### config.mk
export PLATFORM = asap7
export DESIGN_NAME = alu_ctrl_sequencer
export DESIGN_NICKNAME = d
export VERILOG_FILES = /design/src/rtl/alu_ctrl_sequencer.sv
export SDC_FILE = /design/constraint.sdc
export NUM_CORES = 1
export LEC_CHECK = 0
export ABC_AREA = 1
export BUFFER_PORTS_ARGS = -buffer_cell BUFx2_ASAP7_75t_R
export CAP_MARGIN = 20
export CORE_ASPECT_RATIO = 1.2
export CORE_MARGIN = 1
export CORE_UTILIZATION = 40
export CORNER = TC
export CTS_CLUSTER_DIAMETER = 15
export DETAILED_ROUTE_END_ITERATION = 10
export SYNTH_ARGS = -nofsm -noshare
export SYNTH_HDL_FRONTEND = slang
export SYNTH_SLANG_ARGS = --single-unit
### constraint.sdc
# times in ps, capacitances in fF
create_clock -name Clk -period 291 [get_ports Clk]
set_input_delay 14.55 -clock Clk [delete_from_list [all_inputs] [get_ports Clk]]
set_output_delay 14.55 -clock Clk [all_outputs]
set_load 2 [all_outputs]
### src/rtl/alu_ctrl_sequencer.sv
// Multi-cycle decode/sequence controller upstream of the 8-bit ALU.
// Optional: define ILLEGAL_TRAP_EN to halt on illegal instructions.
module alu_ctrl_sequencer #(
   parameter int INST_W      = 9,
   parameter int MEM_TIMEOUT = 15
) (
   input  logic              Clk,
   input  logic              Reset,
   input  logic              InstValid,
   input  logic [INST_W-1:0] Inst,
   output logic              InstReady,
   input  logic              Zero,
   input  logic              MemReady,
   output logic [1:0]        OP,
   output logic [1:0]        Function,
   output logic [2:0]        Immediate,
   output logic [2:0]        RegAddrA,
   output logic [2:0]        RegAddrB,
   output logic              RegWrite,
   output logic              MemRead,
   output logic              MemWrite,
   output logic              BranchTaken,
   output logic              Done,
   output logic              Halted,
   output logic              IllegalInst,
   output logic              MemError
);

   typedef enum logic [2:0] {
      S_IDLE, S_EXEC, S_MEM, S_WB, S_HENT, S_HALT
   } state_t;

   typedef enum logic [2:0] {
      C_ALU, C_BEQ, C_SW, C_LW, C_MV, C_HALT, C_ILL
   } cls_t;

   localparam logic [3:0] CNT_LAST = 4'(MEM_TIMEOUT - 1);

   state_t            state, nstate;
   cls_t              cls;
   logic [INST_W-1:0] inst_q;
   logic [3:0]        cnt;
   logic [3:0]        opfn;
   logic              zero_q;
   logic              memfail;
   logic              illegal_q;
   logic              memerr_q;
   logic              is_alu;
   logic              mem_to;

   assign opfn = inst_q[8:5];

   always_comb begin
      is_alu = (opfn[3:2] == 2'b00 && !opfn[0]) ||
               opfn == 4'b0110 || opfn == 4'b1000 ||
               opfn == 4'b1001 || opfn == 4'b1100 ||
               opfn == 4'b1101;
      cls = C_ILL;
      unique case (1'b1)
         is_alu:                          cls = C_ALU;
         (opfn[3:2] == 2'b00 && opfn[0]): cls = C_BEQ;
         (opfn == 4'b0100):               cls = C_SW;
         (opfn == 4'b0101):               cls = C_LW;
         (opfn == 4'b0111):               cls = C_MV;
         (opfn == 4'b1011):               cls = C_HALT;
         default:                         cls = C_ILL;
      endcase
   end

   always_comb begin
      nstate = state;
      mem_to = 1'b0;
      case (state)
         S_IDLE: if (InstValid) nstate = S_EXEC;
         S_EXEC: begin
            case (cls)
               C_SW, C_LW: nstate = S_MEM;
               C_HALT:     nstate = S_HENT;
`ifdef ILLEGAL_TRAP_EN
               C_ILL:      nstate = S_HENT;
`endif
               default:    nstate = S_WB;
            endcase
         end
         S_MEM: begin
            // MemReady takes priority over a same-edge timeout
            if (MemReady) begin
               nstate = S_WB;
            end else if (cnt == CNT_LAST) begin
               nstate = S_WB;
               mem_to = 1'b1;
            end
         end
         S_WB:    nstate = S_IDLE;
         S_HENT:  nstate = S_HALT;
         S_HALT:  nstate = S_HALT;
         default: nstate = S_IDLE;
      endcase
   end

   always_ff @(posedge Clk or posedge Reset) begin
      if (Reset) begin
         state     <= S_IDLE;
         inst_q    <= '0;
         cnt       <= '0;
         zero_q    <= 1'b0;
         memfail   <= 1'b0;
         illegal_q <= 1'b0;
         memerr_q  <= 1'b0;
      end else begin
         state <= nstate;
         if (state == S_IDLE && InstValid) begin
            inst_q  <= Inst;
            memfail <= 1'b0;
         end
         if (state == S_EXEC) begin
            zero_q <= Zero;
            cnt    <= '0;
            if (cls == C_ILL) illegal_q <= 1'b1;
         end
         if (state == S_MEM && !MemReady) cnt <= cnt + 4'd1;
         if (mem_to) begin
            memfail  <= 1'b1;
            memerr_q <= 1'b1;
         end
      end
   end

   always_comb begin
      InstReady   = (state == S_IDLE) && !Reset;
      OP          = inst_q[8:7];
      Function    = inst_q[6:5];
      Immediate   = inst_q[4:2];
      RegAddrA    = inst_q[4:2];
      RegAddrB    = {1'b0, inst_q[1:0]};
      MemRead     = (state == S_MEM) && (cls == C_LW);
      MemWrite    = (state == S_MEM) && (cls == C_SW);
      RegWrite    = 1'b0;
      BranchTaken = 1'b0;
      Done        = 1'b0;
      Halted      = (state == S_HENT) || (state == S_HALT);
      IllegalInst = illegal_q;
      MemError    = memerr_q;
      if (state == S_WB) begin
         Done        = 1'b1;
         RegWrite    = (cls == C_ALU) || (cls == C_MV) ||
                       (cls == C_LW && !memfail);
         BranchTaken = (cls == C_BEQ) && zero_q;
      end
      if (state == S_HENT) Done = 1'b1;
   end

endmodule

---- Yosys cells after proc, flatten, opt, wreduce, memory -nomap -nowiden ----
Index checks and enable logic that the tools add are counted.
storage, ports and cells
  input bits .............................. 14
  logic and storage cells ................. 78
  output and inout port bits .............. 22
  bits in registers ....................... 20
operators by class
  muxes and demuxes ....................... 17
  add/sub/neg operators ................... 1
  reduce and logical (&&, ||, !) cells .... 30
  equal/unequal tests ..................... 23
operators by type and width
  operator               number
  $eq A4 B4 Y1 const B   6
  $pmux W3 S6            1
  $eq A4 B3 Y1 const B   4
  $eq A3 B3 Y1 const B   5
  $eq A3 B2 Y1 const B   4
  $pmux W3 S4            1
  $logic_and A1 B1 Y1    9
  $mux W1                9
  $mux W3                3
  $logic_or A1 B1 Y1     8
  $mux W4                2
  $eq A3 B1 Y1 const B   2
  $logic_not A3 Y1       2
  $pmux W3 S2            1
  $add A4 B1 Y4 const B  1
  $logic_not A1 Y1       4
  $reduce_and A2 Y1      2
  $reduce_bool A2 Y1     2
  $reduce_or A2 Y1       2
  $ne A3 B3 Y1 const B   1
  $logic_not A2 Y1       1
  $ne A2 B2 Y1 const B   1

---- Longest topological paths before layout ----
Gate-level depths: netlist (run 1).
  depth after elaboration ................. 12
  mapped depth ............................ 6
  mapped depth without buffers ............ 6

---- Worst setup path after synthesis (run 1) ----
Ideal clock, no wire load.
  kind .................................... reg2reg
  from .................................... reg state[2]
  to ...................................... reg memfail
  clock period less this slack ............ 230.5 ps
  library setup time ...................... 20.3 ps
  data required time ...................... 270.7 ps
  arrival time ............................ 210.2 ps
  setup slack ............................. 60.5 ps
  buffers on the path ..................... 1
  stages on the path, launching flop included .. 7
  path through ............................ DFFASRHQNx1 -> NAND2x2 -> NOR2x2 -> NAND2x2 -> BUFx12f -> NAND2x2 -> NAND2x2
between the ends
  word-level cells in the longest chain between the ends .. 3
  elaborated cells between the ends (all ways) .. 6
  classes of those cells .................. eq/ne (1); mux (2); reduce/logical (3)
ends and longest elaborated chain
  what                                              RTL line  text
  start: declaration                                39        state_t state, nstate;
  start signal: assignment                          111       state <= nstate;
  $eq A3 B2 Y1 or $logic_not A3 Y1 (tied branches)  73, 112
  $mux W1 or $logic_and A1 B1 Y1 (tied branches)    73, 112
  $mux W1 or $reduce_bool A2 Y1 (tied branches)     -
  end signal: assignment                            107       memfail <= 1'b0;
  end signal: assignment                            114       memfail <= 1'b0;
  end signal: assignment                            123       memfail <= 1'b1;
  end: declaration                                  45        logic memfail;
Several ways; a longest one is shown, not always the timed one.
A chain may end at the register's enable or synchronous reset.

---- Worst setup path in the final report (run 1) ----
  from .................................... reg inst_q[6]
  to ...................................... out MemWrite
between the ends
  word-level cells in the longest chain between the ends .. 9
  elaborated cells between the ends (all ways) .. 17
  classes of those cells .................. eq/ne (10); mux (1); reduce/logical (6)
ends and longest elaborated chain
  what                             RTL line  text
  start: declaration               41        logic [INST_W-1:0] inst_q;
  start signal: assignment         113       inst_q <= Inst;
  $eq A4 B3 Y1                     55        opfn == 4'b0110 || opfn == 4'b1000 ||
  $logic_or A1 B1 Y1               54        is_alu = (opfn[3:2] == 2'b00 && !opfn[0]) ||
  $logic_or A1 B1 Y1 (2 in a row)  55
  $logic_or A1 B1 Y1 (2 in a row)  56        opfn == 4'b1001 || opfn == 4'b1100 ||
  $pmux W3 S6 *                    59        unique case (1'b1)
  $eq A3 B2 Y1 *                   137       MemWrite = (state == S_MEM) && (cls == C_SW);
  $logic_and A1 B1 Y1 *            137
  end: declaration                 21        output logic MemWrite,
Every way passes the cells marked *; elsewhere a longest branch is shown, timed or not.

==> impl_summary.log, run 1 <==
[metrics] result of the run: finished clean
[metrics] Final setup violation count: 0
[metrics] largest net degree at the start of global routing: 21
[metrics] Final HPWL DP: 246.4 um
[metrics] y dimension of the die: 9.193 um
[metrics] Worst slew margin: 70.38%
[metrics] total power divided by cell area: 18800 mW/mm^2
[metrics] number of I/O pins: 36
[metrics] final global-route overflow total: 0
[metrics] count of nets left with antenna violations after detail routing: 0
[metrics] Tcrit/Tclk final: 92.31%
[metrics] initial cell density of the core: 41.36%
[metrics] Die Area: 73.49 um^2
[metrics] Clock Pin Slew Worst Setup and Hold Paths: 32 ps
[metrics] Avg WL per Cell: 1.229 um
[metrics] sum of internal, switching and leakage power: 0.0004281 W
[metrics] Worst Path Required: 276 ps
[metrics] post-route non-filler standard cell count: 245
[metrics] warning count from the yosys run: 1
[metrics] arrival time worst endpoint: 254 ps
[metrics] total routed wirelength: 301 um
[metrics] final hold vios: 0
[metrics] kind of critical path: flip-flop to output pin
[metrics] number of cells in the design after placement: 228
[metrics] number of filler instances in the final layout: 237
[metrics] most frequent cells in the layout: BUFx2 (51), DFFASRHQNx1 (20), TIEHIx1 (20), INVx1 (20), NAND2x1 (20)
[metrics] number of clock sinks: 20
[metrics] final net count: 209
[metrics] total CTS buffers: 3
[metrics] Die X: 7.994 um
[metrics] number of iterations in the first detailed-routing pass: 2
[metrics] aggregate global-route resource usage: 5.346%
[metrics] TritonCTS clock tree: done
[metrics] Placement Rows: 26
[metrics] first-pass GRT wire length: 514 um
[metrics] sum of negative setup slack: 0 ps
[metrics] kind of end point of the critical path: output pin
[metrics] Longest Clk Path Bufs: 2
[metrics] Seq/Total Area, Yosys: 43.96%
[metrics] unrepaired setup endpoints after global routing: no
[metrics] leakage power total: 15.52 nW
[metrics] post-cts repair resize count: 0
[metrics] peak fanout along the critical path: 6
[metrics] Routability Congestion: 0.4806
[metrics] remaining design rule violation count: 0
[metrics] Skew-Pair Late Insertion Delay: 45 ps
[metrics] class of the tightest hold or removal check: input pin to flip-flop
[metrics] most common cell after layout, fill and taps aside: BUFx2
[metrics] post-synthesis cell count: 128
[metrics] measured slew at the worst slew-check pin: 94.79 ps
[metrics] number of input and output port buffers inserted: 34
[metrics] number of design-rule violations left by the first detailed-router iteration: 2
[metrics] clock root buffer: BUFx2
[metrics] average cell area after synthesis: 0.1348 um^2
[metrics] final setup skew: 3.910 ps
[metrics] number of levels in the clock H-tree: 1
[metrics] Max Fclk: 3.723 GHz
[metrics] flip-flop and latch count after synthesis: 20
[metrics] worst voltage drop across the vdd grid: 2741 uV
[metrics] Pins Over Slew Limit: 0
[metrics] average via count per standard cell: 4.992
[metrics] fin crit period: 268.6 ps
[metrics] critical path startpoint category: flip-flop
[metrics] ant diodes: 0
[metrics] post-synth design cell area: 17.25 um^2
[metrics] share of layout cells above drive strength 1: 39.38%
[metrics] area inside the core boundary: 41.70 um^2
[metrics] total via count in the routed design: 1223
[metrics] number of max-capacitance violations reported: 0
[metrics] vias in the first global route: 1219
[metrics] area added between synthesis and finish: 32.04%
[metrics] number of unique standard cell types used by synthesis: 25
-- worst paths after layout --
kind	start	cells past startpoint	slack, ps	end
setup / recovery	inst_q[6]	5	22	MemWrite
hold / removal	Inst[2]	3	3	inst_q[2]
setup reg to reg	state[2]	4	42	inst_q[1]
hold reg to reg	MemError	1	55	MemError
max in group asynchronous	Reset	4	259	IllegalInst
min in group asynchronous	Reset	4	11	inst_q[5]
-- synthesized netlist by cell type --
| master | count | area share, % |
|---|---|---|
| AO21x1 | 5 | 2.5 |
| AOI22x1 | 1 | 0.85 |
| AND2x2 | 3 | 1.5 |
| NOR2x2 | 2 | 1.7 |
| AND3x1 | 6 | 3.0 |
| XOR2x2 | 2 | 1.9 |
| NAND3x1 | 1 | 0.93 |
| AND4x1 | 1 | 0.59 |
| OR4x1 | 1 | 0.59 |
| INVx2 | 1 | 0.34 |
| BUFx12f | 1 | 1.5 |
| OA21x2 | 9 | 5.3 |
| NOR2x1 | 11 | 5.6 |
| BUFx2 | 5 | 2.1 |
| TIEHIx1 | 1 | 0.25 |
| INVx1 | 20 | 5.1 |
| INVx3 | 2 | 0.85 |
| NAND2x2 | 5 | 4.2 |
| OAI22x1 | 1 | 0.85 |
| TIELOx1 | 1 | 0.25 |
| NAND2x1 | 20 | 10 |
| DFFASRHQNx1 | 20 | 44 |
| AOI21x1 | 3 | 2.0 |
| OR3x1 | 1 | 0.51 |
| OAI21x1 | 5 | 3.4 |
-- registers in the layout, indices dropped and copies added (netlist names) --
| signal | flops |
|---|---|
| zero_q | 1 |
| IllegalInst | 1 |
| state | 3 |
| memfail | 1 |
| inst_q | 9 |
| MemError | 1 |
| cnt | 4 |
-- routing by layer --
metal,routed length [um],share of wire [%],GRT usage (%),vias up
M3,145,48,10.26,49
M1,-,-,-,500
M5,20,6.6,3.041,0
M6,0,0,0,0
M4,21,7.0,1.926,21
M2,114,38,11.07,653
M7,0,0,0,-
-- critical path, stage by stage (launching register included) --
cell,delay (ps)
DFFASRHQNx1,88
NAND2x1,37
NOR2x1,17
NOR2x1,18
AND3x1,26
BUFx2,21
-- where the power goes --
group	switching (W)	internal [W]
Sequential	0.0000401	0.000115
Clock	0.0000232	0.0000108
Combinational	0.000133	0.000106
Total	0.000196	0.000232
-- cell type report --
type	instances	area, um^2	share of cell area (%)
Clock buffer	3	0.2187	0.9603
Inverter	23	1.079	4.738
Multi-Input combinational cell	77	7.873	34.57
Sequential cell	20	7.582	33.29
Tap cell	52	1.516	6.658
Tie cell	21	0.9185	4.033
Timing Repair Buffer	49	3.587	15.75
-- kinds of logic after synthesis --
family | after synthesis | share of synthesized area, %
simple gates | 51 | 28.83
buf+inv | 29 | 9.890
compound gates | 24 | 14.96
flops | 20 | 43.96
xor+xnor | 2 | 1.860
other cells | 2 | 0.5072
-- per-stage QoR --
step	utilization, %	setup slack [ps]	area, um^2	hold WS (ps)
finish	54.62	22.39	22.77	2.612
global placement	51.64	55.68	21.53	40.27
CTS	54.09	21.64	22.56	0.7089
floorplan	-	60.48	18.08	22.45
detailed placement	51.64	50.88	21.53	41.13
global route	54.62	11.85	22.77	0.1409
-- what timing repair did --
item | CTS | global route
hold endpoints to repair | 30 | 3
setup buffers | 0 | 0
hold buffers | 11 | 3
(Power assumes the default switching activity.)
==> inputs of run 2 (changes only) <==
GPL_TIMING_DRIVEN = 1   (was default)
PLACE_DENSITY_LB_ADDON = 0.05   (was default)
==> run 2 against run 1 <==
Die area stayed put. Total power decreased by 0.16%. Count of clock-buffer cells in the layout unchanged. Worst setup slack got worse by 2.8 ps. Non-clock buffer count shrank 3. Highest routed layer unchanged.
==> impl_summary.log, run 2 (synthesized netlist as in run 1, its figures left out) <==
[metrics] register ranked first by flip-flop count: inst_q
[metrics] Flop pwr share: 36.3% (about the same)
[metrics] M2 Use GR: 10.96% (-0.11 points)
[metrics] result of the run: finished clean
[metrics] Final setup violation count: 0 (unchanged)
[metrics] post-CTS setup buffer count: 0 (unchanged)
[metrics] wire length the detailed router placed on M2: 112 um (-1.8%)
[metrics] Clock Pin Slew Worst Setup and Hold Paths: 32 ps (about the same)
[metrics] worst setup slack after placement: 51.53 ps (+0.6500 ps)
[metrics] peak fanout along the critical path: 6 (unchanged)
[metrics] ant diodes: 0 (unchanged)
[metrics] area added between synthesis and finish: 30.77%
[metrics] most common cell after layout, fill and taps aside: BUFx2
[metrics] TritonCTS clock tree: done
[metrics] worst voltage drop across the vdd grid: 2631 uV (-4.0%)
[metrics] sum of negative setup slack: 0 ps (unchanged)
[metrics] class of the tightest hold or removal check: input pin to flip-flop
[metrics] largest net degree at the start of global routing: 21 (unchanged)
[metrics] Die Area: 73.49 um^2 (unchanged)
[metrics] area inside the core boundary: 41.70 um^2 (unchanged)
[metrics] y dimension of the die: 9.193 um (unchanged)
[metrics] final hold vios: 0 (unchanged)
[metrics] total routed wirelength: 310 um (+3.0%)
[metrics] average via count per standard cell: 5.004 (+0.25%)
[metrics] number of max-capacitance violations reported: 0 (unchanged)
[metrics] number of filler instances in the final layout: 251 (+5.9%)
[metrics] fin crit period: 271.4 ps (+2.759 ps)
[metrics] Final HPWL DP: 256.6 um (+4.1%)
[metrics] delay-heaviest family, CP: simple AND/OR/NAND/NOR gates
[metrics] M4 WL: 17 um (-19%)
[metrics] Worst Path Required: 276 ps (about the same)
[metrics] final net count: 206 (-1.4%)
[metrics] number of I/O pins: 36 (unchanged)
[metrics] number of design-rule violations left by the first detailed-router iteration: 37 (+35)
[metrics] count of nets left with antenna violations after detail routing: 0 (unchanged)
[metrics] cells along the critical path: NAND2x1 > NOR2x1 > NOR2x1 > AND3x1 > BUFx2
[metrics] M3 wire length: 161 um (+11%)
[metrics] Skew-Pair Late Insertion Delay: 45 ps (about the same)
[metrics] Regs by FF count: inst_q: 9 flops, cnt: 4 flops, state: 3 flops
[metrics] arrival time worst endpoint: 257 ps (+3 ps)
[metrics] clock root buffer: BUFx2
[metrics] final setup skew: 3.808 ps (-0.1025 ps)
[metrics] total via count in the routed design: 1211 (-0.98%)
[metrics] Most Used Layer, Global Route: M3
[metrics] kind of end point of the critical path: output pin
[metrics] clock share of power: 8.0% (about the same)
[metrics] most frequent cells in the layout: BUFx2 (48), DFFASRHQNx1 (20), TIEHIx1 (20), INVx1 (20), NAND2x1 (20)
[metrics] critical path's largest stage delay: 89 ps (about the same)
[metrics] critical path buffer and inverter count: 1 (unchanged)
[metrics] critical path startpoint category: flip-flop
[metrics] share of layout cells above drive strength 1: 38.42% (-0.96 points)
[metrics] total CTS buffers: 3 (unchanged)
[metrics] P_sw: 0.0001958 W (about the same)
[metrics] Longest Clk Path Bufs: 2 (unchanged)
[metrics] final setup slack of the worst path: 19.63 ps (-2.759 ps)
[metrics] first-pass GRT wire length: 522 um (+1.6%)
[metrics] kind of critical path: flip-flop to output pin
[metrics] M4 routing resource usage after global routing: 1.431% (-0.50 points)
[metrics] Tcrit/Tclk final: 93.25% (+0.95 points)
[metrics] placed cell area: 21.53 um^2 (unchanged)
[metrics] number of input and output port buffers inserted: 34 (unchanged)
[metrics] final global-route overflow total: 0 (unchanged)
[metrics] vias in the first global route: 1237 (+1.5%)
[metrics] number of clock sinks: 20 (unchanged)
[metrics] Avg WL per Cell: 1.281 um (+4.3%)
[metrics] portion of total power attributed to combinational logic: 55.8% (about the same)
[metrics] Pins Over Slew Limit: 0 (unchanged)
[metrics] number of iterations in the first detailed-routing pass: 3 (+1)
[metrics] measured slew at the worst slew-check pin: 92.55 ps (-2.247 ps)
[metrics] Final Core Density: 54.09% (-0.52 points)
[metrics] Max Fclk: 3.685 GHz (-1.0%)
[metrics] total power divided by cell area: 18950 mW/mm^2 (+0.81%)
[metrics] Internal Dissipation: 0.0002315 W (-0.21%)
[metrics] number of flip-flops in the largest register: 9 (unchanged)
[metrics] remaining design rule violation count: 0 (unchanged)
[metrics] Worst slew margin: 71.08% (+0.70 points)
[metrics] Non-Filler Cell Area, Final: 22.56 um^2 (-0.96%)
[metrics] Routability Congestion: 0.4863 (+1.2%)
[metrics] leakage power total: 15.31 nW (-1.3%)
[metrics] initial cell density of the core: 41.36% (unchanged)
[metrics] Die X: 7.994 um (unchanged)
[metrics] number of levels in the clock H-tree: 1 (unchanged)
[metrics] aggregate global-route resource usage: 5.491% (+0.15 points)
[metrics] critical path's slowest cell: DFFASRHQNx1
[metrics] hold_ws: 1.634 ps (-0.9780 ps)
[metrics] M3 usage in global routing: 11.32% (+1.1 points)
[metrics] switching power as a share of total power: 45.82% (about the same)
[metrics] most used cell along the critical path: NOR2x1
[metrics] Placement Rows: 26 (unchanged)
[metrics] unrepaired setup endpoints after global routing: no
-- run 2: worst paths after layout --
path / start / cells past startpoint / slack (ps) / end
min in group asynchronous: Reset / 4 / 12 / inst_q[2]
hold / removal: Zero / 3 / 2 / zero_q
hold reg to reg: MemError / 1 / 56 / MemError
setup / recovery: inst_q[6] / 5 / 20 / MemWrite
setup reg to reg: state[2] / 4 / 46 / inst_q[0]
max in group asynchronous: Reset / 4 / 257 / state[1]
-- run 2: cell type report --
class,instances,area (um^2),share of cell area (%)
clock buffers,3,0.2187,0.9696
inverters,23,1.079,4.783
multi-input cells,77,7.873,34.91
flip-flops and latches,20,7.582,33.61
well taps,52,1.516,6.723
tie cells,21,0.9185,4.072
repair buffers,46,3.368,14.93
-- run 2: power by group through the flow --
stage          logic, W  registers [W]  clock network [W]
6_report       0.000238       0.000155          0.0000340
5_1_grt        0.000252       0.000158          0.0000369
4_1_cts        0.000242       0.000156          0.0000351
3_5_place_dp   0.000239       0.000158                  0
3_3_place_gp   0.000235       0.000158                  0
2_1_floorplan  0.000204       0.000150                  0
-- run 2: per-layer routing --
layer,vias to the layer above,part of all wire [%]
M4,25,5.5
M6,0,0
M5,0,6.5
M1,494,-
M2,639,36
M3,53,52
M7,-,0
-- run 2: timing repair --
item	4_1_cts	5_1_grt
gates resized for setup	0	0
hold endpoints to repair	30	0
hold buffers	11	0
-- run 2: worst register-to-register path, stage by stage (launching register included) --
cell and delay, ps:
DFFASRHQNx1 90, NAND2x2 33, NOR2x2 19, NAND2x2 46, OA21x2 41
-- run 2: per-stage QoR --
stage / power [W] / cells
2_1_floorplan: 0.0003542 / 147
3_3_place_gp: 0.0003925 / 228
3_5_place_dp: 0.0003967 / 228
4_1_cts: 0.0004326 / 242
5_1_grt: 0.0004473 / 242
6_report: 0.0004274 / 242
==> inputs of run 3 (changes only) <==
BUFFER_PORTS_ARGS = default   (was -buffer_cell BUFx2_ASAP7_75t_R)
DONT_BUFFER_PORTS = 1   (was default)
==> run 3 against run 2 <==
The flow now finishes with violations (hold timing). Die area unchanged. Sequential cell count unchanged. Worst setup slack improved by 6.0 ps. Highest routed layer unchanged. Critical path type unchanged. Clock skew increased by 1.4 ps. Worst hold slack got worse by 2.0 ps. Sequential power about the same. Register-to-register slack got worse by 18 ps. Routed wire length unchanged.
==> impl_summary.log, run 3 (synthesized netlist as in run 1, its figures left out) <==
[metrics] initial cell density of the core: 41.36% (unchanged)
[metrics] post-cts repair resize count: 0 (unchanged)
[metrics] Die X: 7.994 um (unchanged)
[metrics] M3 wire length: 160 um (-0.62%)
[metrics] largest net degree at the start of global routing: 22 (+4.8%)
[metrics] final setup skew: 5.205 ps (+1.397 ps)
[metrics] wire length the detailed router placed on M2: 104 um (-7.1%)
[metrics] Final setup violation count: 0 (unchanged)
[metrics] number of max-capacitance violations reported: 0 (unchanged)
[metrics] number of flip-flops in the largest register: 9 (unchanged)
[metrics] first-pass GRT wire length: 544 um (+4.2%)
[metrics] Tcrit/Tclk final: 91.18% (-2.1 points)
[metrics] Worst Path Required: 276 ps (about the same)
[metrics] vias in the first global route: 1263 (+2.1%)
[metrics] share of layout cells above drive strength 1: 35.00% (-3.4 points)
[metrics] total CTS buffers: 3 (unchanged)
[metrics] post-route non-filler standard cell count: 232 (-4.1%)
[metrics] number of clock sinks: 20 (unchanged)
[metrics] measured slew at the worst slew-check pin: 94.42 ps (+1.877 ps)
[metrics] worst voltage drop across the vdd grid: 3245 uV (+23%)
[metrics] kind of critical path: flip-flop to output pin
[metrics] most frequent cells in the layout: BUFx2 (37), DFFASRHQNx1 (20), TIEHIx1 (20), INVx1 (20), NAND2x1 (20)
[metrics] remaining design rule violation count: 0 (unchanged)
[metrics] number of input and output port buffers inserted: 0 (-100%)
[metrics] aggregate global-route resource usage: 5.717% (+0.23 points)
[metrics] total routed wirelength: 310 um (unchanged)
[metrics] register ranked first by flip-flop count: inst_q
[metrics] arrival time worst endpoint: 251 ps (-6 ps)
[metrics] number of design-rule violations left by the first detailed-router iteration: 18 (-51%)
[metrics] Die Area: 73.49 um^2 (unchanged)
[metrics] total via count in the routed design: 1192 (-1.6%)
[metrics] y dimension of the die: 9.193 um (unchanged)
[metrics] number of levels in the clock H-tree: 1 (unchanged)
[metrics] number of I/O pins: 36 (unchanged)
[metrics] average via count per standard cell: 5.138 (+2.7%)
[metrics] Regs by FF count: inst_q: 9 flops, cnt: 4 flops, state: 3 flops
[metrics] most common cell after layout, fill and taps aside: BUFx2
[metrics] critical path startpoint category: flip-flop
[metrics] Max Fclk: 3.769 GHz (+2.3%)
[metrics] area added between synthesis and finish: 26.54%
[metrics] clock root buffer: BUFx2
[metrics] ant diodes: 0 (unchanged)
[metrics] TritonCTS clock tree: done
[metrics] class of the tightest hold or removal check: input pin to async pin
[metrics] leakage power total: 14.13 nW (-7.7%)
[metrics] total power divided by cell area: 19590 mW/mm^2 (+3.4%)
[metrics] Longest Clk Path Bufs: 2 (unchanged)
[metrics] Clock Pin Slew Worst Setup and Hold Paths: 39 ps (+6 ps)
[metrics] peak fanout along the critical path: 4 (-2)
[metrics] Avg WL per Cell: 1.336 um (+4.3%)
[metrics] final global-route overflow total: 0 (unchanged)
[metrics] kind of end point of the critical path: output pin
[metrics] M4 WL: 25 um (+47%)
[metrics] Worst slew margin: 70.49% (-0.59 points)
[metrics] unrepaired setup endpoints after global routing: no
[metrics] Final HPWL DP: 234.6 um (-8.6%)
[metrics] sum of negative setup slack: 0 ps (unchanged)
[metrics] number of filler instances in the final layout: 243 (-3.2%)
[metrics] number of iterations in the first detailed-routing pass: 2 (-1)
[metrics] result of the run: finished, violations left
[metrics] area inside the core boundary: 41.70 um^2 (unchanged)
[metrics] Routability Congestion: 0.4869 (+0.12%)
[metrics] hold_ws: -0.3855 ps (-2.019 ps)
[metrics] count of nets left with antenna violations after detail routing: 0 (unchanged)
[metrics] final net count: 195 (-5.3%)
[metrics] fin crit period: 265.3 ps (-6.034 ps)
[metrics] final hold vios: 1 (+1)
[metrics] Pins Over Slew Limit: 0 (unchanged)
[metrics] Placement Rows: 26 (unchanged)
[metrics] violations in the final reports: hold timing
[metrics] number of cells in the design after placement: 194 (-15%)
[metrics] Skew-Pair Late Insertion Delay: 49 ps (+3 ps)
-- run 3: per-layer routing --
layer	share of wire [%]	vias up	track usage, %
M5	6.5	0	3.155
M1	-	473	-
M6	0	0	0
M7	0	-	0
M2	34	637	10.69
M3	52	54	12.00
M4	8.1	28	2.091
-- run 3: where the power goes --
| group | switching [W] | internal (W) | leakage, nW | total (W) |
|---|---|---|---|---|
| Combinational | 0.000132 | 0.000101 | 10.3 | 0.000233 |
| Sequential | 0.0000401 | 0.000115 | 3.54 | 0.000155 |
| Clock | 0.0000271 | 0.0000122 | 0.281 | 0.0000393 |
| Total | 0.000200 | 0.000228 | 14.1 | 0.000428 |
-- run 3: final timing paths --
| kind | startpoint | endpoint | slack [ps] | cells past startpoint |
|---|---|---|---|---|
| max in group asynchronous | Reset | IllegalInst | 264 | 4 |
| hold reg to reg | MemError | MemError | 57 | 1 |
| min in group Clk | MemReady | cnt[3] | 8 | 5 |
| setup reg to reg | state[2] | inst_q[8] | 28 | 5 |
| setup / recovery | inst_q[5] | MemWrite | 26 | 5 |
| hold / removal | Reset | MemError | -0.4 | 4 |
-- run 3: repair_timing --
item | 4_1_cts | 5_1_grt
setup buffers | 0 | 0
hold buffers | 34 | 0
endpoints found under the hold margin | 33 | 0
-- run 3: area by class of cell --
type | instances | area (um^2) | area share [%]
Inverter | 23 | 1.079 | 4.943
Timing Repair Buffer | 35 | 2.566 | 11.76
Sequential cell | 20 | 7.582 | 34.74
Tie cell | 21 | 0.9185 | 4.208
Clock inverter | 1 | 0.07290 | 0.3340
Tap cell | 52 | 1.516 | 6.947
Clock buffer | 3 | 0.2187 | 1.002
Multi-Input combinational cell | 77 | 7.873 | 36.07
-- run 3: critical path, cell delays in order (launching register included) --
cell,delay (ps)
DFFASRHQNx1,82
INVx2,22
NAND2x1,28
NOR2x1,18
NOR2x1,18
AND3x1,34
-- run 3: per-stage QoR --
| stage | power [W] | setup WS, ps | utilization, % | instance area [um^2] | hold WS (ps) |
|---|---|---|---|---|---|
| final | 0.0004276 | 25.66 | 52.34 | 21.83 | -0.3855 |
| after global placement | 0.0003583 | 54.90 | 45.70 | 19.06 | 22.79 |
| after detailed placement | 0.0003608 | 51.52 | 45.70 | 19.06 | 22.86 |
| after floorplan | 0.0003542 | 60.48 | - | 18.08 | 22.45 |
| after global routing | 0.0004456 | 14.77 | 52.34 | 21.83 | 0.5561 |
| after CTS | 0.0004292 | 23.64 | 52.34 | 21.83 | 1.277 |
